This run uses the IHP SG13G2 PDK with a modified .lib file. The gates' delay, capacitance and power values were changed, so the results differ from those of the original IHP SG13G2. The other PDK files (.lef, .gds, wire RC) are unchanged.

<file path="src/rtl/rob_commit_controller_pkg.sv">
// Shared LC-3b types for the commit path: opcodes, commit classes and the
// retirement FSM states, plus the opcode-to-class decode used by dispatch too.
package rob_commit_controller_pkg;

  // Encodings follow the LC-3b ISA opcode field, IR[15:12].
  typedef enum logic [3:0] {
    OpBr   = 4'b0000,
    OpAdd  = 4'b0001,
    OpLdb  = 4'b0010,
    OpStb  = 4'b0011,
    OpJsr  = 4'b0100,
    OpAnd  = 4'b0101,
    OpLdr  = 4'b0110,
    OpStr  = 4'b0111,
    OpRti  = 4'b1000,
    OpNot  = 4'b1001,
    OpLdi  = 4'b1010,
    OpSti  = 4'b1011,
    OpJmp  = 4'b1100,
    OpShf  = 4'b1101,
    OpLea  = 4'b1110,
    OpTrap = 4'b1111
  } lc3b_opcode;

  typedef logic [2:0] lc3b_reg;

  typedef enum logic [1:0] {
    ClsWrite,
    ClsStore,
    ClsBranch,
    ClsNop
  } lc3b_commit_class;

  typedef enum logic [1:0] {
    StRun,
    StStoreWait,
    StFlush
  } rob_commit_state_t;

  function automatic lc3b_commit_class classify(input lc3b_opcode op);
    lc3b_commit_class cls;
    cls = ClsNop;
    unique case (op)
      OpAdd, OpAnd, OpNot, OpLea,
      OpLdr, OpLdb, OpLdi, OpShf,
      OpJsr, OpTrap:               cls = ClsWrite;
      OpStr, OpStb, OpSti:         cls = ClsStore;
      OpBr:                        cls = ClsBranch;
      OpJmp, OpRti:                cls = ClsNop;
      default:                     cls = ClsNop;
    endcase
    return cls;
  endfunction

endpackage

</file>
<file path="src/rtl/rob_commit_controller_classifier.sv">
// Combinational opcode -> commit class decode; shared with dispatch so both
// sides agree on which ops write registers, store, or branch.
module rob_commit_controller_classifier
  import rob_commit_controller_pkg::*;
(
  input  lc3b_opcode       opcode_i,
  output lc3b_commit_class class_o
);

  always_comb begin
    class_o = classify(opcode_i);
  end

endmodule

</file>
<file path="src/rtl/rob_commit_controller.sv">
// In-order ROB retirement: register writeback, store commit handshake and
// branch resolution with flush/redirect on mispredict.
module rob_commit_controller
  import rob_commit_controller_pkg::*;
#(
  parameter int unsigned data_width = 16,
  parameter int unsigned tag_width  = 3
) (
  input  logic                  clk,
  input  logic                  reset,
  input  logic                  rob_empty,
  input  logic                  rob_valid,
  input  lc3b_opcode            rob_inst,
  input  lc3b_reg               rob_dest,
  input  logic [data_width-1:0] rob_value,
  input  logic                  rob_predict,
  output logic                  rob_re,
  output logic                  rob_flush,
  output logic                  rf_we,
  output lc3b_reg               rf_dest,
  output logic [data_width-1:0] rf_value,
  output logic [tag_width-1:0]  rf_tag,
  output logic                  mem_commit_req,
  input  logic                  mem_commit_ack,
  output logic                  redirect_valid,
  output logic [data_width-1:0] redirect_pc,
  output logic [15:0]           retire_count,
  output logic [15:0]           mispredict_count
);

  rob_commit_state_t     state_q, state_d;
  logic [tag_width-1:0]  head_tag_q, head_tag_d;
  logic [15:0]           retire_count_q, retire_count_d;
  logic [15:0]           mispredict_count_q, mispredict_count_d;
  logic [data_width-1:0] redirect_pc_q, redirect_pc_d;

  lc3b_commit_class head_class;
  logic             head_ready;

  rob_commit_controller_classifier u_classifier (
    .opcode_i (rob_inst),
    .class_o  (head_class)
  );

  // Outputs are forced low while reset is held, even with a ready head.
  assign head_ready = !reset && !rob_empty && rob_valid;

  always_comb begin
    state_d            = state_q;
    head_tag_d         = head_tag_q;
    retire_count_d     = retire_count_q;
    mispredict_count_d = mispredict_count_q;
    redirect_pc_d      = redirect_pc_q;
    rob_re             = 1'b0;
    rf_we              = 1'b0;
    mem_commit_req     = 1'b0;

    unique case (state_q)
      StRun: begin
        if (head_ready) begin
          unique case (head_class)
            ClsWrite: begin
              rob_re = 1'b1;
              rf_we  = 1'b1;
            end
            ClsNop: begin
              rob_re = 1'b1;
            end
            ClsBranch: begin
              rob_re = 1'b1;
              if (rob_value[0] != rob_predict) begin
                redirect_pc_d      = {rob_value[data_width-1:1], 1'b0};
                mispredict_count_d = mispredict_count_q + 16'd1;
                state_d            = StFlush;
              end
            end
            ClsStore: begin
              // Ack in this cycle is ignored; pop only once in StStoreWait.
              mem_commit_req = 1'b1;
              state_d        = StStoreWait;
            end
            default: ;
          endcase
        end
      end
      StStoreWait: begin
        if (!reset) begin
          mem_commit_req = 1'b1;
          if (mem_commit_ack && !rob_empty) begin
            rob_re  = 1'b1;
            state_d = StRun;
          end
        end
      end
      StFlush: begin
        state_d = StRun;
      end
      default: state_d = StRun;
    endcase

    if (rob_re) begin
      head_tag_d     = head_tag_q + tag_width'(1);
      retire_count_d = retire_count_q + 16'd1;
    end
    // The ROB is emptied by the flush, so allocation restarts at tag 0.
    if (state_q == StFlush) begin
      head_tag_d = '0;
    end
  end

  always_ff @(posedge clk) begin
    if (reset) begin
      state_q            <= StRun;
      head_tag_q         <= '0;
      retire_count_q     <= '0;
      mispredict_count_q <= '0;
      redirect_pc_q      <= '0;
    end else begin
      state_q            <= state_d;
      head_tag_q         <= head_tag_d;
      retire_count_q     <= retire_count_d;
      mispredict_count_q <= mispredict_count_d;
      redirect_pc_q      <= redirect_pc_d;
    end
  end

  assign rf_dest          = rf_we ? rob_dest : '0;
  assign rf_value         = rf_we ? rob_value : '0;
  assign rf_tag           = head_tag_q;
  assign rob_flush        = !reset && (state_q == StFlush);
  assign redirect_valid   = !reset && (state_q == StFlush);
  assign redirect_pc      = redirect_pc_q;
  assign retire_count     = retire_count_q;
  assign mispredict_count = mispredict_count_q;

endmodule

</file>
<file path="config.mk">
export PLATFORM = ihp-sg13g2
export DESIGN_NAME = rob_commit_controller
export DESIGN_NICKNAME = d
export VERILOG_FILES = /design/src/rtl/rob_commit_controller_pkg.sv /design/src/rtl/rob_commit_controller_classifier.sv /design/src/rtl/rob_commit_controller.sv
export SDC_FILE = /design/constraint.sdc
export NUM_CORES = 1
export LEC_CHECK = 0
export BUFFER_PORTS_ARGS = -buffer_cell sg13g2_buf_2
export CELL_PAD_IN_SITES_DETAIL_PLACEMENT = 2
export CELL_PAD_IN_SITES_GLOBAL_PLACEMENT = 2
export CORE_MARGIN = 22
export CORE_UTILIZATION = 28
export CTS_BUF_LIST = sg13g2_buf_16
export DETAILED_ROUTE_END_ITERATION = 8
export GPL_TIMING_DRIVEN = 0
export LIB_FILES = /design/modified/sg13g2_stdcell_typ_1p20V_25C.lib
export PLACE_DENSITY_LB_ADDON = 0.1
export SLEW_MARGIN = 10
export SYNTH_ARGS = -nofsm -noshare
export SYNTH_HDL_FRONTEND = slang
export SYNTH_HIERARCHICAL = 1
export SYNTH_SLANG_ARGS = --single-unit
export TNS_END_PERCENT = 5
</file>
<file path="constraint.sdc">
create_clock -name clk -period 4.8 [get_ports clk]
set_clock_uncertainty 0.2 [all_clocks]
set_input_delay 0.72 -clock clk [delete_from_list [all_inputs] [get_ports clk]]
set_output_delay 0.72 -clock clk [all_outputs]
set_load 0.01 [all_outputs]
</file>
<file path="ihp-sg13g2_excerpts/config.mk">
# Excerpt of ihp-sg13g2/config.mk
# The design's config.mk overrides what is set with ?=.
export DONT_USE_CELLS += \
sg13g2_lgcp_1 \
sg13g2_sighold \
sg13g2_slgcp_1 \
sg13g2_dfrbp_2
export IO_PLACER_V ?= Metal2
export IO_PLACER_H ?= Metal3
export MIN_ROUTING_LAYER    ?= Metal2
export MAX_ROUTING_LAYER    ?= Metal5
</file>
<file path="ihp-sg13g2_excerpts/tech.lef">
# Excerpt of ihp-sg13g2/lef/sg13g2_tech.lef
LAYER Metal1
  TYPE ROUTING ;
  DIRECTION HORIZONTAL ;
  PITCH 0.42 ;
  WIDTH 0.16 ;
END Metal1
LAYER Metal2
  TYPE ROUTING ;
  DIRECTION VERTICAL ;
  PITCH 0.48 ;
  WIDTH 0.20 ;
END Metal2
LAYER Metal3
  TYPE ROUTING ;
  DIRECTION HORIZONTAL ;
  PITCH 0.42 ;
  WIDTH 0.20 ;
END Metal3
LAYER Metal4
  TYPE ROUTING ;
  DIRECTION VERTICAL ;
  PITCH 0.48 ;
  WIDTH 0.20 ;
END Metal4
LAYER Metal5
  TYPE ROUTING ;
  DIRECTION HORIZONTAL ;
  PITCH 0.42 ;
  WIDTH 0.20 ;
END Metal5
# Excerpt of ihp-sg13g2/lef/sg13g2_stdcell.lef
SITE CoreSite
  CLASS CORE ;
  SIZE 0.48 BY 3.78 ;
END CoreSite
</file>
<file path="ihp-sg13g2_excerpts/setRC.tcl">
# Excerpt of ihp-sg13g2/setRC.tcl
# kohm/um and pF/um, for estimates until the routed wires are extracted.
set_layer_rc -layer Metal2 -resistance 2.53519E-03 -capacitance 1.69121E-04
set_layer_rc -layer Metal3 -resistance 1.54329E-03 -capacitance 1.82832E-04
set_layer_rc -layer Metal4 -resistance 6.31424E-04 -capacitance 1.66454E-04
set_layer_rc -layer Metal5 -resistance 6.84051E-04 -capacitance 8.57431E-05
set_wire_rc -signal -resistance 2.07259E-03 -capacitance 1.73072E-04
set_wire_rc -clock -resistance 2.48603E-03 -capacitance 1.44812E-04
</file>
<file path="ihp-sg13g2_excerpts/modified/cells.lib">
/* Modified .lib (not the original IHP SG13G2 values) */
/* An excerpt, not the whole library; the values are the modified ones that the flow read. It holds,
   for a selection of cell families, the type with the most total area after synthesis (run 1). It
   also covers part of the worst setup path after layout (run 1). Delay tables are given for some
   arcs of that path, cut to the rows and columns near its slews and loads. The other tables are
   samples, cut to their first index points. Everything else is left out. */
/* /design/modified/sg13g2_stdcell_typ_1p20V_25C.lib (modified) */
library (sg13g2_stdcell_typ_1p20V_25C) {
  delay_model : table_lookup;
  capacitive_load_unit (1,pf);
  leakage_power_unit : "1pW";
  time_unit : "1ns";
  voltage_unit : "1V";
  nom_voltage : 1.2;
  power_lut_template (POWER_7x7ds1) {
    variable_1 : input_transition_time;
    variable_2 : total_output_net_capacitance;
  }
  lu_table_template (TIMING_DELAY_7x7ds1) {
    variable_1 : input_net_transition;
    variable_2 : total_output_net_capacitance;
  }
  power_lut_template (passive_POWER_7x1ds1) {
    variable_1 : input_transition_time;
  }
  cell (sg13g2_a21oi_1) {
    area : 9.072;
    cell_leakage_power : 87.0025;
    pin (Y) {
      direction : "output";
      function : "!((A1*A2)+B1)";
      timing () {
        related_pin : "A1";
        timing_sense : negative_unate;
        timing_type : combinational;
        cell_rise (TIMING_DELAY_7x7ds1) {
          index_1 ("0.0186, 0.0966, 0.174");
          index_2 ("0.001, 0.0234, 0.039");
          values ( \
            "0.0417501, 0.159046, 0.239175", \
            "0.0646565, 0.187934, 0.268441", \
            "0.0771956, 0.212222, 0.293753" \
          );
        }
      }
      internal_power () {
        related_pin : "B1";
        rise_power (POWER_7x7ds1) {
          index_1 ("0.0186, 0.0966, 0.174");
          index_2 ("0.001, 0.0234, 0.039");
          values ( \
            "0.00352765, 0.00423149, 0.00416656", \
            "0.00343414, 0.00384002, 0.00391557", \
            "0.00367638, 0.0037196, 0.0038132" \
          );
        }
      }
    }
    pin (A1) {
      direction : "input";
      capacitance : 0.00434004;
      rise_capacitance : 0.00429972;
      fall_capacitance : 0.00438036;
    }
    pin (A2) {
      direction : "input";
      capacitance : 0.00439127;
      rise_capacitance : 0.00445798;
      fall_capacitance : 0.00432455;
    }
    pin (B1) {
      direction : "input";
      capacitance : 0.00414474;
      rise_capacitance : 0.00424627;
      fall_capacitance : 0.00404322;
    }
  }
  cell (sg13g2_and2_1) {
    area : 9.072;
    cell_leakage_power : 88.0704;
    pin (X) {
      direction : "output";
      function : "(A*B)";
      timing () {
        related_pin : "A";
        timing_sense : positive_unate;
        timing_type : combinational;
        cell_rise (TIMING_DELAY_7x7ds1) {
          index_1 ("0.0186, 0.0966, 0.174");
          index_2 ("0.001, 0.0234");
          values ( \
            "0.0682864, 0.139134", \
            "0.101442, 0.173292", \
            "0.123199, 0.195901" \
          );
        }
      }
    }
    pin (A) {
      direction : "input";
      capacitance : 0.00350873;
      rise_capacitance : 0.00351123;
      fall_capacitance : 0.00350622;
    }
    pin (B) {
      direction : "input";
      capacitance : 0.00349985;
      rise_capacitance : 0.00357351;
      fall_capacitance : 0.00342618;
    }
  }
  cell (sg13g2_buf_1) {
    area : 7.2576;
    cell_leakage_power : 61.7775;
    pin (X) {
      direction : "output";
      function : "A";
      timing () {
        related_pin : "A";
        timing_sense : positive_unate;
        timing_type : combinational;
        cell_fall (TIMING_DELAY_7x7ds1) {
          index_1 ("0.0186, 0.0966, 0.174");
          index_2 ("0.039, 0.0648, 0.108");
          values ( \
            "0.127069, 0.17815, 0.26357", \
            "0.157606, 0.208727, 0.294158", \
            "0.176685, 0.227942, 0.313339" \
          );
        }
      }
    }
    pin (A) {
      direction : "input";
      capacitance : 0.00226339;
      rise_capacitance : 0.00229273;
      fall_capacitance : 0.00223405;
    }
  }
  cell (sg13g2_buf_2) {
    area : 9.072;
    pin (X) {
      direction : "output";
      function : "A";
      timing () {
        related_pin : "A";
        timing_sense : positive_unate;
        timing_type : combinational;
        cell_fall (TIMING_DELAY_7x7ds1) {
          index_1 ("0.0186, 0.0966, 0.174");
          index_2 ("0.001, 0.0468");
          values ( \
            "0.0543325, 0.109086", \
            "0.0866225, 0.142533", \
            "0.107852, 0.165457" \
          );
        }
      }
    }
    pin (A) {
      direction : "input";
      capacitance : 0.00261926;
      rise_capacitance : 0.002663;
      fall_capacitance : 0.00257552;
    }
  }
  cell (sg13g2_dfrbpq_1) {
    area : 48.9888;
    cell_leakage_power : 183.786;
    pin (Q) {
      direction : "output";
      function : "IQ";
      timing () {
        related_pin : "CLK";
        timing_sense : non_unate;
        timing_type : rising_edge;
        cell_rise (TIMING_DELAY_7x7ds1) {
          index_1 ("0.0186, 0.0966");
          index_2 ("0.001, 0.0234, 0.039");
          values ( \
            "0.131302, 0.186107, 0.222492", \
            "0.162862, 0.21815, 0.254633" \
          );
        }
      }
    }
    pin (CLK) {
      direction : "input";
      capacitance : 0.00293586;
      rise_capacitance : 0.00314751;
      fall_capacitance : 0.00268893;
      internal_power () {
        rise_power (passive_POWER_7x1ds1) {
          index_1 ("0.0186, 0.0966, 0.174");
          values ( \
            "0.0133666, 0.0128992, 0.0129311" \
          );
        }
      }
    }
    pin (D) {
      direction : "input";
      capacitance : 0.0015048;
      rise_capacitance : 0.0014941;
      fall_capacitance : 0.0015155;
    }
    pin (RESET_B) {
      direction : "input";
      capacitance : 0.00539186;
      rise_capacitance : 0.00540239;
      fall_capacitance : 0.00538308;
    }
    ff (IQ,IQN) {
      clear : "RESET_B'";
      clocked_on : "CLK";
      next_state : "D";
    }
  }
  cell (sg13g2_inv_1) {
    area : 5.4432;
    cell_leakage_power : 27.7214;
    pin (Y) {
      direction : "output";
      function : "!(A)";
      timing () {
        related_pin : "A";
        timing_sense : negative_unate;
        timing_type : combinational;
        cell_rise (TIMING_DELAY_7x7ds1) {
          index_1 ("0.0186, 0.0966, 0.174");
          index_2 ("0.001, 0.0234, 0.039");
          values ( \
            "0.0316696, 0.130741, 0.197331", \
            "0.0613434, 0.196164, 0.265407", \
            "0.0761673, 0.247986, 0.325305" \
          );
        }
      }
    }
    pin (A) {
      direction : "input";
      capacitance : 0.00372769;
      rise_capacitance : 0.00379496;
      fall_capacitance : 0.00366042;
    }
  }
  cell (sg13g2_mux2_1) {
    area : 18.144;
    cell_leakage_power : 162.584;
    pin (X) {
      direction : "output";
      function : "(!S*A0)+(S*A1)";
      timing () {
        related_pin : "A0";
        timing_sense : positive_unate;
        timing_type : combinational;
        cell_rise (TIMING_DELAY_7x7ds1) {
          index_1 ("0.0186, 0.0966");
          index_2 ("0.001, 0.0234, 0.039");
          values ( \
            "0.0723191, 0.136964, 0.177597", \
            "0.104828, 0.169777, 0.210499" \
          );
        }
      }
      internal_power () {
        related_pin : "S";
        rise_power (POWER_7x7ds1) {
          index_1 ("0.0186, 0.0966, 0.174");
          index_2 ("0.001, 0.0234, 0.039");
          values ( \
            "0.0135244, 0.0140915, 0.0141325", \
            "0.0133883, 0.0139266, 0.0140136", \
            "0.0133418, 0.0137746, 0.0138664" \
          );
        }
      }
    }
    pin (A0) {
      direction : "input";
      capacitance : 0.00367033;
      rise_capacitance : 0.00372637;
      fall_capacitance : 0.00361427;
    }
    pin (A1) {
      direction : "input";
      capacitance : 0.00380769;
      rise_capacitance : 0.00386351;
      fall_capacitance : 0.00375186;
    }
    pin (S) {
      direction : "input";
      capacitance : 0.00666641;
      rise_capacitance : 0.0067275;
      fall_capacitance : 0.00660532;
    }
  }
  cell (sg13g2_nand2_1) {
    area : 7.2576;
    cell_leakage_power : 60.9342;
    pin (Y) {
      direction : "output";
      function : "!(A*B)";
      timing () {
        related_pin : "A";
        timing_sense : negative_unate;
        timing_type : combinational;
        cell_rise (TIMING_DELAY_7x7ds1) {
          index_1 ("0.0966, 0.174");
          index_2 ("0.001, 0.0234, 0.039");
          values ( \
            "0.0371498, 0.110086, 0.148147", \
            "0.0460524, 0.138812, 0.181419" \
          );
        }
      }
    }
    pin (A) {
      direction : "input";
      capacitance : 0.00383829;
      rise_capacitance : 0.00389376;
      fall_capacitance : 0.00378281;
    }
    pin (B) {
      direction : "input";
      capacitance : 0.0039609;
      rise_capacitance : 0.00411772;
      fall_capacitance : 0.00380407;
    }
  }
  cell (sg13g2_nor2_1) {
    area : 7.2576;
    cell_leakage_power : 34.8279;
    pin (Y) {
      direction : "output";
      function : "!(A+B)";
    }
    pin (A) {
      direction : "input";
      capacitance : 0.00456102;
      rise_capacitance : 0.00451827;
      fall_capacitance : 0.00460377;
    }
    pin (B) {
      direction : "input";
      capacitance : 0.00437859;
      rise_capacitance : 0.00448915;
      fall_capacitance : 0.00426801;
    }
  }
  cell (sg13g2_nor2b_1) {
    area : 9.072;
    pin (Y) {
      direction : "output";
      function : "!(A+!B_N)";
      timing () {
        related_pin : "A";
        timing_sense : negative_unate;
        timing_type : combinational;
        cell_fall (TIMING_DELAY_7x7ds1) {
          index_1 ("0.3294, 0.6408, 1.263");
          index_2 ("0.001, 0.0234");
          values ( \
            "0.106577, 0.318601", \
            "0.13519, 0.435181", \
            "0.168899, 0.595786" \
          );
        }
      }
    }
    pin (A) {
      direction : "input";
      capacitance : 0.00438522;
      rise_capacitance : 0.00449607;
      fall_capacitance : 0.00427437;
    }
    pin (B_N) {
      direction : "input";
      capacitance : 0.0033989;
      rise_capacitance : 0.00344419;
      fall_capacitance : 0.00335361;
    }
  }
  cell (sg13g2_o21ai_1) {
    area : 9.072;
    cell_leakage_power : 53.1888;
    pin (Y) {
      direction : "output";
      function : "!((A1+A2)*B1)";
      timing () {
        related_pin : "A1";
        timing_sense : negative_unate;
        timing_type : combinational;
        cell_rise (TIMING_DELAY_7x7ds1) {
          index_1 ("0.0186, 0.0966, 0.174");
          index_2 ("0.001, 0.0234");
          values ( \
            "0.0695152, 0.232572", \
            "0.0991622, 0.266273", \
            "0.118439, 0.295116" \
          );
        }
      }
    }
    pin (A1) {
      direction : "input";
      capacitance : 0.00380985;
      rise_capacitance : 0.00391452;
      fall_capacitance : 0.00370518;
    }
    pin (A2) {
      direction : "input";
      capacitance : 0.00377488;
      rise_capacitance : 0.00398612;
      fall_capacitance : 0.00356364;
    }
    pin (B1) {
      direction : "input";
      capacitance : 0.00362688;
      rise_capacitance : 0.00372857;
      fall_capacitance : 0.00352519;
    }
  }
  cell (sg13g2_or2_1) {
    area : 9.072;
    cell_leakage_power : 47.1069;
    pin (X) {
      direction : "output";
      function : "(A+B)";
    }
    pin (A) {
      direction : "input";
      capacitance : 0.00274031;
      rise_capacitance : 0.00272982;
      fall_capacitance : 0.00275079;
    }
    pin (B) {
      direction : "input";
      capacitance : 0.0025498;
      rise_capacitance : 0.00260735;
      fall_capacitance : 0.00249225;
    }
  }
  cell (sg13g2_or4_1) {
    area : 14.5152;
    pin (X) {
      direction : "output";
      function : "(A+B+C+D)";
      timing () {
        related_pin : "B";
        timing_sense : positive_unate;
        timing_type : combinational;
        cell_fall (TIMING_DELAY_7x7ds1) {
          index_1 ("0.174, 0.3294, 0.6408");
          index_2 ("0.001, 0.0234");
          values ( \
            "0.31189, 0.432039", \
            "0.35399, 0.478174", \
            "0.414078, 0.546253" \
          );
        }
      }
    }
    pin (A) {
      direction : "input";
      capacitance : 0.00287251;
      rise_capacitance : 0.00288713;
      fall_capacitance : 0.00285789;
    }
    pin (B) {
      direction : "input";
      capacitance : 0.00277184;
      rise_capacitance : 0.0028108;
      fall_capacitance : 0.00273289;
    }
    pin (C) {
      direction : "input";
      capacitance : 0.00273547;
      rise_capacitance : 0.00279206;
      fall_capacitance : 0.0026789;
    }
    pin (D) {
      direction : "input";
      capacitance : 0.00264434;
      rise_capacitance : 0.00276009;
      fall_capacitance : 0.00252859;
    }
  }
  cell (sg13g2_tiehi) {
    area : 7.2576;
    cell_leakage_power : 42.3883;
    pin (L_HI) {
      direction : "output";
      function : "1";
    }
  }
  cell (sg13g2_xnor2_1) {
    area : 14.5152;
    cell_leakage_power : 136.337;
    pin (Y) {
      direction : "output";
      function : "!(A^B)";
      timing () {
        related_pin : "A";
        timing_sense : non_unate;
        timing_type : combinational;
        cell_rise (TIMING_DELAY_7x7ds1) {
          index_1 ("0.0186, 0.0966");
          index_2 ("0.001, 0.0234");
          values ( \
            "0.0723468, 0.247932", \
            "0.108977, 0.290715" \
          );
        }
      }
    }
    pin (A) {
      direction : "input";
      capacitance : 0.00871377;
      rise_capacitance : 0.00876522;
      fall_capacitance : 0.00866233;
    }
    pin (B) {
      direction : "input";
      capacitance : 0.00788688;
      rise_capacitance : 0.0079199;
      fall_capacitance : 0.00785387;
    }
  }
}
</file>
The following results are with the modified .lib, not the original.
### Use of the excerpt's cells after synthesis (run 1)

Cells by type
* dfrbpq_1: count 52, total area 2547.4 µm²
* mux2_1: count 30, total area 544.3 µm²
* a21oi_1: count 32, total area 290.3 µm²
* nand2_1: count 40, total area 290.3 µm²
* nor2_1: count 37, total area 268.5 µm²
* and2_1: count 25, total area 226.8 µm²
* nor2b_1: count 25, total area 226.8 µm²
* buf_1: count 18, total area 130.6 µm²
* inv_1: count 11, total area 59.9 µm²
* o21ai_1: count 6, total area 54.4 µm²
* buf_2: count 3, total area 27.2 µm²
* or2_1: count 2, total area 18.1 µm²
* or4_1: count 1, total area 14.5 µm²
* xnor2_1: count 1, total area 14.5 µm²
* tiehi: count 1, total area 7.3 µm²
* types not in the excerpt (17): count 62, total area 762.0 µm²
* total: count 346, total area 5483.1 µm²

### Worst setup path after layout (run 1), arc by arc

Extracted parasitics: loads include the wires, and delays are computed at the effective capacitance, not at the whole load.

* kind: input to output
* arrival at the input port: 0.7200 ns

Arc by arc
* buf_2: arc A to X, transitions fall to fall, wire delay to the input 0.0002 ns, slew at the input 0.0003 ns, load 0.0132 pF, cell delay 0.0612 ns
* nor2b_2: arc B_N to Y, transitions fall to fall, wire delay to the input 0.0002 ns, slew at the input 0.0283 ns, load 0.0092 pF, cell delay 0.1324 ns
* nor3_2: arc C to Y, transitions fall to rise, wire delay to the input 0.0001 ns, slew at the input 0.0490 ns, load 0.0368 pF, cell delay 0.3398 ns
* nor2b_1: arc A to Y, transitions rise to fall, wire delay to the input 0.0003 ns, slew at the input 0.3992 ns, load 0.0174 pF, cell delay 0.2821 ns
* or4_1: arc B to X, transitions fall to fall, wire delay to the input 0.0003 ns, slew at the input 0.2211 ns, load 0.0035 pF, cell delay 0.3381 ns
* buf_1: arc A to X, transitions fall to fall, wire delay to the input 0.0000 ns, slew at the input 0.0612 ns, load 0.0486 pF, cell delay 0.1621 ns
* buf_2: arc A to X, transitions fall to fall, wire delay to the input 0.0008 ns, slew at the input 0.1380 ns, load 0.0165 pF, cell delay 0.1171 ns
* buf_1: arc A to X, transitions fall to fall, wire delay to the input 0.0002 ns, slew at the input 0.0361 ns, load 0.0507 pF, cell delay 0.1562 ns
* nand2_1: arc A to Y, transitions fall to rise, wire delay to the input 0.0010 ns, slew at the input 0.1434 ns, load 0.0044 pF, cell delay 0.0555 ns
* buf_2: arc A to X, transitions rise to rise, wire delay to the input 0.0000 ns, slew at the input 0.0459 ns, load 0.0128 pF, cell delay 0.0776 ns

* arrival time: 2.4453 ns
* data required time: 3.8800 ns
* setup slack: 1.4347 ns

The following results are with the modified .lib, not the original.
==> results of run 1 <==
final cells by class:
class | count | area (um2) | share of cell area (%)
tie | 53 | 385 | 5.24
multi-input combinational | 257 | 2670 | 36.3
clock buffer | 9 | 408 | 5.56
timing repair buffer | 121 | 1060 | 14.5
sequential | 52 | 2550 | 34.7
inverter | 12 | 67.1 | 0.914
clock inverter | 4 | 21.8 | 0.296
buffer | 23 | 187 | 2.54
final timing paths:
kind	cells past startpoint	slack, ns	end
max reg2reg	6	2.87	mispredict_count[15]
max	10	1.43	rob_re
min reg2reg	2	0.05	redirect_pc[12]
min	2	0.05	redirect_pc[12]
cell usage in the layout, fill, tap and decap left out, drive strengths merged:
master / Yosys / final
nor2: 37 / 37
nor3: 6 / 6
a21oi: 32 / 32
nand2: 41 / 41
nor2b: 26 / 26
and4: 7 / 7
o21ai: 6 / 6
nor4: 10 / 10
or3: 1 / 1
nand3: 8 / 8
xnor2: 1 / 1
nand4: 11 / 11
xor2: 1 / 1
mux2: 30 / 30
nand2b: 4 / 4
and2: 25 / 25
tiehi: 1 / 52
or4: 1 / 1
and3: 4 / 4
buf: 23 / 153
dfrbpq: 52 / 52
tielo: 1 / 1
or2: 2 / 2
inv: 12 / 16
nand3b: 4 / 4
tightest hold or removal path, stage by stage, from the launching register on:
cell and delay (ns):
dfrbpq_1 0.15, nand2_1 0.03, a21oi_1 0.05
power by group:
group | internal, mW | switching (mW)
Sequential | 0.715 | 0.00164
Combinational | 0.0210 | 0.0357
Clock | 0.308 | 0.139
through the flow:
stage          std cells  power, mW  area (um2)  hold WS (ns)
6_report             531       1.22        7350        0.0544
5_1_grt              531       1.25        7350        0.0691
4_1_cts              531       1.23        7350        0.0574
3_5_place_dp         518      0.779        6920        0.0521
3_3_place_gp         499      0.775        6780        0.0464
2_1_floorplan        397      0.751        5850        0.0608
routing by layer:
layer / GRT usage [%] / routed length, um / vias up
Metal2: 14.6 / 7620 / 1244
Metal1: - / - / 1526
Metal5: 0 / 0 / -
Metal3: 10.5 / 7270 / 12
Metal4: 0 / 55 / 0
cells by family after synthesis:
kind of cell / share of synthesized area, %
AND/OR/NAND/NOR: 31.9
flip-flops: 46.5
AO/OA/AOI/OAI: 6.29
buffers and inverters: 4.63
multiplexers: 9.93
XOR/XNOR: 0.529
other: 0.265
sequential cells by signal, indices dropped and copies added, names as in the netlist:
name              cells
mispredict_count     16
redirect_pc          15
retire_count         16
rf_tag                3
state_q               2
==> results.tsv, run 1 <==
stage	metric	value	unit
place	dp_hpwl	12200	um
critical_path	cp.arrival	2.45	ns
critical_path	r2r_start	state_q[0]	
floorplanning	initial_utilization	28.8	%
clocking	cts_resized	0	
clocking	cts_buffers	9	
floorplanning	row_count	36	
sta	fmax	0.297	GHz
sta	fin_crit_sh	70.1	%
synth	synth.most_common_cell	dfrbpq_1	
final_layout	drive_above_1_share	23.7	%
flow_run	cap_violations	0	
route	vias_per_cell	5.24	
sta	tns	0	ns
status	status	finished, final reports clean	
critical_path	path_cells	buf_2, nor2b_2, nor3_2, nor2b_1, or4_1, buf_1, buf_2, buf_1, nand2_1, buf_2	
sta	finalHoldViolations	0	
synth	synth_area	5480	um2
critical_path	worstSetupStartpointType	input pin	
power	powerDensity	166	nW/um2
critical_path	startpoint	rob_inst[2]	
final_layout	final_nets	558	
clocking	holdBufCountCts	0	
critical_path	path_buf_inv	5	
power	ir_drop	2760	uV
floorplanning	die_h	184	um
floorplanning	die_x	184	um
synth	synthTopCellsByArea	dfrbpq_1 46%, mux2_1 9.9%, a21oi_1 5.3%, nand2_1 5.3%, nor2_1 4.9%	
sta	finalCriticalPeriod	3.37	ns
clocking	clockBufferDepth	2	
synth	synth_top_area_share	46.5	%
worst_hold_path	min-delay-start	redirect_pc[12]	
clocking	htreeDepth	3	
floorplanning	io_pins	104	
critical_path	crit_top_cell	buf_2	
critical_path	crit_family	simple AND/OR/NAND/NOR gates	
synth	yosysWarnings	4	
synth	synth_top_area_cell	dfrbpq_1	
final_layout	syn_to_final_growth	34.0	%
critical_path	cp_max_fo	8	
clocking	root_buffer	buf_16	
route	drc	0	
sta	grt_setup_unrepaired	no	
place	io_buffers	102	
synth	syn_inst	346	
synth	avgSynthCellArea	15.8	um2
global_routing	track_usage	6.16	%
critical_path	slowest_stage	nor3_2	
sta	setup_slack	1.43	ns
final_layout	utilization	38.7	%
route	wl_per_cell	28.2	um
worst_hold_path	hold_path_class	reg2reg	
route	wl	15000	um
critical_path	slowest_delay	0.34	ns
global_routing	grt_max_degree	9	
synth	synthTopCellsByCount	52 x dfrbpq_1, 40 x nand2_1, 37 x nor2_1, 32 x a21oi_1, 30 x mux2_1	
critical_path	end_kind	output pin	
route	antenna_left	0	
clocking	clk_pin_slew	0.02	ns
sta	setup_viol	0	
synth	ys.flop_type	dfrbpq_1	
sta	finalMaxSlewViolations	0	
global_routing	grt_antenna_before_repair	0	
final_layout	n_fill_cell	1348	
floorplanning	taps	0	
sta	drv_fanout	0	
floorplanning	coreArea	19000	um2
route	vias	2782	
synth	yosysSeqAreaShare	46.5	%
place	place_ws	1.41	ns
clocking	numClockSinks	52	
critical_path	cp.required	3.88	ns
place	place_congestion	0.578	
sta	tightest_slew	0.524	ns
global_routing	grt_overflow	0	
global_routing	grt_pass1_wl	23200	um
critical_path	critPathKind	in2out	
floorplanning	dieArea	33800	um2
final_layout	insertedDiodeCount	0	
power	p_leak	522	nW
synth	synth-seq-cells	52	
clocking	insertion_delay	0.14	ns
route	first_pass_iters	4	
clocking	cts_tree	built	
clocking	cts_setup_buffers	0	
global_routing	grt_pass1_vias	3207	
route	first_iter_violations	76	
sta	slew_headroom	79.1	%
synth	synth.distinct_cells	32	
Power figures use the tool's default switching activity.
==> run 2, diff against run 1 <==
ABC_AREA = 1   (was not set)
clock period = 2.84 ns   (was 4.8 ns; I/O delays follow)
The following results are with the modified .lib, not the original.
==> results.tsv, run 2 <==
stage	metric	value	unit	change
sta	tightest_slew	0.314	ns	-0.209 ns
final_layout	n_fill_cell	1267		-6.0%
final_layout	final_area	6800	um2	-7.4%
worst_hold_path	hold_path_class	reg2reg		
final_layout	fin_cells	535		+0.75%
final_layout	multi_input_area	1800	um2	-33%
synth	ys.flop_type	dfrbpq_1		
critical_path	end_kind	register		
critical_path	path_cells	buf_8, buf_1, inv_8, buf_1, nand3_1, buf_4, buf_1, nand2b_1, nand2_1, inv_2, nor2_1, and2_1, nand3_1, inv_1, nand2b_1, nand2b_1, nand3_1, inv_1		
route	first_pass_iters	4		unchanged
route	antenna_left	0		unchanged
sta	slew_headroom	87.5	%	+8.4 points
final_layout	drive_above_1_share	23.6	%	-0.18 points
clocking	cts_buffers	9		unchanged
floorplanning	row_count	35		-2.8%
global_routing	grt_max_degree	9		unchanged
place	placed_area	6340	um2	-8.3%
final_layout	syn_to_final_growth	37.0	%	
synth	synth-seq-cells	52		unchanged
place	io_buffers	101		-0.98%
place	place_ws	-0.0533	ns	-1.46 ns
worst_hold_path	worstHoldEndpoint	redirect_pc[9]		
critical_path	r2r_end	retire_count[8]		
final_layout	insertedDiodeCount	0		unchanged
route	drc	0		unchanged
critical_path	crit_family	simple AND/OR/NAND/NOR gates		
route	wl_metal2	7820	um	+2.6%
sta	finalHoldViolations	0		unchanged
route	first_iter_violations	87		+14%
synth	synthTopCellsByCount	78 x inv_1, 58 x nand2_1, 52 x dfrbpq_1, 34 x a21oi_1, 24 x o21ai_1		
clocking	insertion_delay	0.14	ns	about the same
flow_run	cap_violations	0		unchanged
synth	synth.most_common_cell	inv_1		
synth	synth_area	4970	um2	-9.4%
route	wl	13300	um	-11%
route	vias	2575		-7.4%
floorplanning	initial_utilization	28.2	%	-0.61 points
sta	whs	0.0741	ns	+0.0197 ns
floorplanning	io_pins	104		unchanged
floorplanning	die_h	177	um	-3.7%
floorplanning	coreArea	17600	um2	-7.5%
worst_hold_path	hold_depth	2		unchanged
power	powerDensity	302	nW/um2	+81%
clocking	holdBufCountCts	0		unchanged
power	ir_drop	6140	uV	+120%
global_routing	track_usage	5.82	%	-0.34 points
critical_path	worstSetupStartpointType	input pin		
floorplanning	die_x	177	um	-3.7%
critical_path	critPathKind	in2reg		
floorplanning	dieArea	31400	um2	-7.2%
status	status	finished, final reports clean		
sta	finalCriticalPeriod	2.59	ns	
synth	synth_top_area_cell	dfrbpq_1		
synth	synthTopCellsByArea	dfrbpq_1 51%, inv_1 8.5%, nand2_1 8.5%, a21oi_1 6.2%, o21ai_1 4.4%		
critical_path	cp.arrival	2.43	ns	-0.02 ns
clocking	root_buffer	buf_16		
global_routing	grt_pass1_vias	2906		-9.4%
route	vias_per_cell	4.81		-8.1%
synth	yosysWarnings	4		unchanged
global_routing	grt_antenna_before_repair	0		unchanged
critical_path	r2r_start	state_q[0]		
final_layout	regArea	2550	um2	unchanged
clocking	clk_pin_slew	0.02	ns	about the same
floorplanning	taps	0		unchanged
synth	synth.distinct_cells	30		-6.3%
place	dp_hpwl	11100	um	-9.4%
critical_path	slowest_delay	0.21	ns	-0.13 ns
critical_path	reg2reg_slack	0.72	ns	-2.15 ns
synth	yosysSeqAreaShare	51.3	%	+4.8 points
final_layout	final_nets	562		+0.72%
critical_path	cp_max_fo	8		unchanged
sta	fmax	0.386	GHz	
power	p_leak	482	nW	-7.6%
place	place_congestion	0.512		-11%
power	power	2.05	mW	+68%
synth	syn_inst	356		+2.9%
route	wl_metal3	5450	um	-25%
sta	fin_crit_sh	91.2	%	
critical_path	r2r_cells	14		+8
sta	setup_slack	0.251	ns	-1.18 ns
place	dp_cells	520		+0.39%
clocking	cts_tree	built		
route	top_layer	Metal4		
sta	grt_setup_unrepaired	no		
clocking	clockBufferDepth	2		unchanged
critical_path	slowest_stage	buf_1		
global_routing	grt_pass1_wl	20300	um	-12%
global_routing	grt_overflow	0		unchanged
worst_hold_path	min-delay-start	redirect_pc[9]		
route	metal4WireLength	25	um	-55%
final_layout	final_common_cell	buf_2		
route	wl_per_cell	24.9	um	-12%
final_layout	utilization	38.7	%	about the same
critical_path	cp.required	2.68	ns	-1.20 ns
clocking	htreeDepth	3		unchanged
sta	finalMaxSlewViolations	0		unchanged
final_layout	layout_common_cells	102 x buf_2, 82 x inv_1, 58 x nand2_1		
critical_path	path_buf_inv	9		+4
sta	setup_viol	0		unchanged
clocking	numClockSinks	52		unchanged
synth	synth_top_area_share	51.3	%	+4.8 points
synth	avgSynthCellArea	14.0	um2	-12%
sta	tns	0	ns	unchanged
sta	drv_fanout	0		unchanged
run 2: timing repair:
action | 4_1_cts | 5_1_grt
pin swaps | 0 | 1
endpoints found under the setup margin | 15 | 21
setup buffers | 0 | 2
gates resized for setup | 1 | 0
run 2: power by group:
part	internal, mW	total [mW]	switching (mW)
registers	1.21	1.21	0.00185
clock network	0.521	0.755	0.233
logic	0.0329	0.0869	0.0540
run 2: how the worst max path moves through the flow:
stage,startpoint,end,slack (ns),cells past startpoint
after global placement,rob_inst[1],retire_count[8],0.31,17
after global routing,reset,retire_count[8],0.03,18
final,reset,retire_count[8],0.25,18
after CTS,reset,rf_value[14],0.09,11
after detailed placement,reset,rf_value[14],-0.05,11
after floorplan,rob_inst[1],retire_count[8],0.65,16
run 2: cells by family (layout without fill, tap and decap cells):
group / count (synthesis) / after routing / synth area share [%]
simple gates: 137 / 137 / 23.5
compound gates: 61 / 61 / 11.4
flops: 52 / 52 / 51.3
xor+xnor: 4 / 4 / 1.17
buf+inv: 100 / 228 / 12.4
other cells: 2 / 53 / 0.292
run 2: final cells by class:
class | instances | area share, %
Multi-Input combinational cell | 202 | 26.5
Tie cell | 53 | 5.65
Clock buffer | 9 | 6.00
Buffer | 14 | 1.76
Inverter | 86 | 7.31
Sequential cell | 52 | 37.4
Clock inverter | 4 | 0.320
Timing Repair Buffer | 115 | 15.1
run 2: per-layer routing:
| layer | GRT usage (%) | up-vias |
|---|---|---|
| Metal3 | 8.45 | 6 |
| Metal4 | 0 | 0 |
| Metal2 | 15.7 | 1115 |
| Metal5 | 0 | - |
| Metal1 | - | 1454 |
run 2: worst min-delay path, delay by kind of cell (launching register included):
family          cells  cell delay (ns)
buf+inv             1             0.05
compound gates      1             0.05
flops               1             0.14
==> run 3, diff against run 2 <==
ABC_AREA = not set   (was 1)
The following results are with the modified .lib, not the original.
==> results.tsv, run 3 (synthesized netlist as in run 1, its figures left out) <==
stage	metric	value	unit	change
place	place_ws	0.0359	ns	+0.0892 ns
sta	grt_setup_unrepaired	no		
power	power	2.06	mW	+0.54%
clocking	clockBufferDepth	2		unchanged
clocking	insertion_delay	0.15	ns	about the same
global_routing	grt_max_degree	9		unchanged
sta	setup_slack	0.255	ns	+0.00455 ns
place	dp_cells	518		-0.38%
final_layout	insertedDiodeCount	0		unchanged
route	first_iter_violations	89		+2.3%
flow_run	cap_violations	0		unchanged
critical_path	cp.required	2.21	ns	-0.47 ns
global_routing	grt_antenna_before_repair	0		unchanged
route	wl_per_cell	28.1	um	+13%
place	io_buffers	102		+0.99%
final_layout	layout_common_cells	105 x buf_2, 52 x dfrbpq_1, 52 x tiehi		
critical_path	path_cells	buf_2, nand2_1, nand3_1, o21ai_1, nor4_2, nand2_2, nor2_1, buf_1, buf_1, and2_1, buf_2		
clocking	cts_buffers	9		unchanged
floorplanning	row_count	36		+2.9%
sta	finalMaxSlewViolations	0		unchanged
clocking	cts_resized	0		-1
clocking	root_buffer	buf_16		
power	powerDensity	280	nW/um2	-7.2%
critical_path	crit_family	simple AND/OR/NAND/NOR gates		
final_layout	n_fill_cell	1347		+6.3%
route	vias	2806		+9.0%
clocking	clk_pin_slew	0.02	ns	about the same
route	vias_per_cell	5.25		+9.2%
power	ir_drop	4680	uV	-24%
clocking	htreeDepth	3		unchanged
final_layout	final_common_cell	buf_2		
final_layout	final_nets	561		-0.18%
route	wl	15000	um	+13%
floorplanning	dieArea	33800	um2	+7.7%
sta	fmax	0.387	GHz	+0.18%
global_routing	grt_overflow	0		unchanged
route	drc	0		unchanged
global_routing	grt_pass1_wl	23200	um	+14%
sta	fin_crit_sh	91.0	%	-0.16 points
sta	drv_fanout	0		unchanged
final_layout	utilization	38.8	%	+0.085 points
power	p_leak	521	nW	+8.0%
final_layout	fin_cells	534		-0.19%
floorplanning	coreArea	19000	um2	+8.1%
global_routing	grt_pass1_vias	3207		+10%
floorplanning	taps	0		unchanged
critical_path	end_kind	output pin		
clocking	numClockSinks	52		unchanged
critical_path	critPathKind	in2out		
critical_path	slowest_stage	nor4_2		
worst_hold_path	hold_path_class	reg2reg		
place	place_congestion	0.578		+13%
final_layout	syn_to_final_growth	34.4	%	
floorplanning	die_h	184	um	+3.8%
sta	whs	0.0544	ns	-0.0197 ns
sta	slew_headroom	79.3	%	-8.1 points
clocking	cts_tree	built		
sta	finalCriticalPeriod	2.58	ns	-0.00455 ns
floorplanning	initial_utilization	28.8	%	+0.61 points
place	placed_area	6920	um2	+9.1%
status	status	finished, final reports clean		
route	first_pass_iters	4		unchanged
critical_path	slowest_delay	0.31	ns	+0.10 ns
sta	tightest_slew	0.518	ns	+0.204 ns
critical_path	cp.arrival	1.96	ns	-0.47 ns
route	antenna_left	0		unchanged
critical_path	worstSetupStartpointType	input pin		
sta	finalHoldViolations	0		unchanged
sta	setup_viol	0		unchanged
place	dp_hpwl	12200	um	+10%
critical_path	path_buf_inv	4		-5
final_layout	drive_above_1_share	23.6	%	+0.044 points
global_routing	track_usage	6.16	%	+0.34 points
floorplanning	die_x	184	um	+3.8%
critical_path	cp_max_fo	8		unchanged
floorplanning	io_pins	104		unchanged
sta	tns	0	ns	unchanged
final_layout	final_area	7370	um2	+8.3%
## run 3: cell count changes in the layout (fill, tap and decap cells not counted), sizes merged, moves of 10 or more
cell and change:
nor2 +23, nor2b +25, nand2 -19, and2 +21, buf +18, nand2b -10
inv -74, o21ai -18, mux2 +30, nand3 -14
## run 3: layer usage
layer   track usage (%)  wire length, um  vias up
Metal1                -                -     1532
Metal4                0               58        0
Metal3             10.5             7280       14
Metal2             14.6             7650     1260
Metal5                0                0        -
## run 3: what timing repair did
| action | in CTS | in global routing |
|---|---|---|
| hold buffers | 0 | 0 |
| endpoints found under the hold margin | 0 | 0 |
| endpoints found under the setup margin | 0 | 1 |
| setup buffers | 0 | 3 |
## run 3: path summary, 6_finish.rpt
check / start / end / slack, ns / cells past startpoint
max: rob_inst[3] / rf_dest[2] / 0.26 / 11
min: redirect_pc[7] / redirect_pc[7] / 0.05 / 2
max reg2reg: state_q[0] / mispredict_count[15] / 0.90 / 6
min reg2reg: redirect_pc[7] / redirect_pc[7] / 0.05 / 2
## run 3: area by class of cell
type | instances | area, um2 | share of cell area, %
Multi-Input combinational cell | 257 | 2670 | 36.2
Sequential cell | 52 | 2550 | 34.6
Timing Repair Buffer | 124 | 1090 | 14.7
Clock buffer | 9 | 408 | 5.54
Tie cell | 53 | 385 | 5.22
Buffer | 23 | 187 | 2.54
Inverter | 12 | 67.1 | 0.911
Clock inverter | 4 | 21.8 | 0.295
## run 3: worst register-to-register path: stages, from the launching register on
cell and delay [ns]:
dfrbpq_1 0.20, nor4_2 0.35, nand2_2 0.22, buf_4 0.13
buf_1 0.17, nor3_1 0.36, mux2_1 0.21
## run 3: power breakdown
part	total, mW	switching, mW	internal [mW]
combinational	0.0966	0.0605	0.0361
sequential	1.21	0.00277	1.21
clock	0.756	0.234	0.521
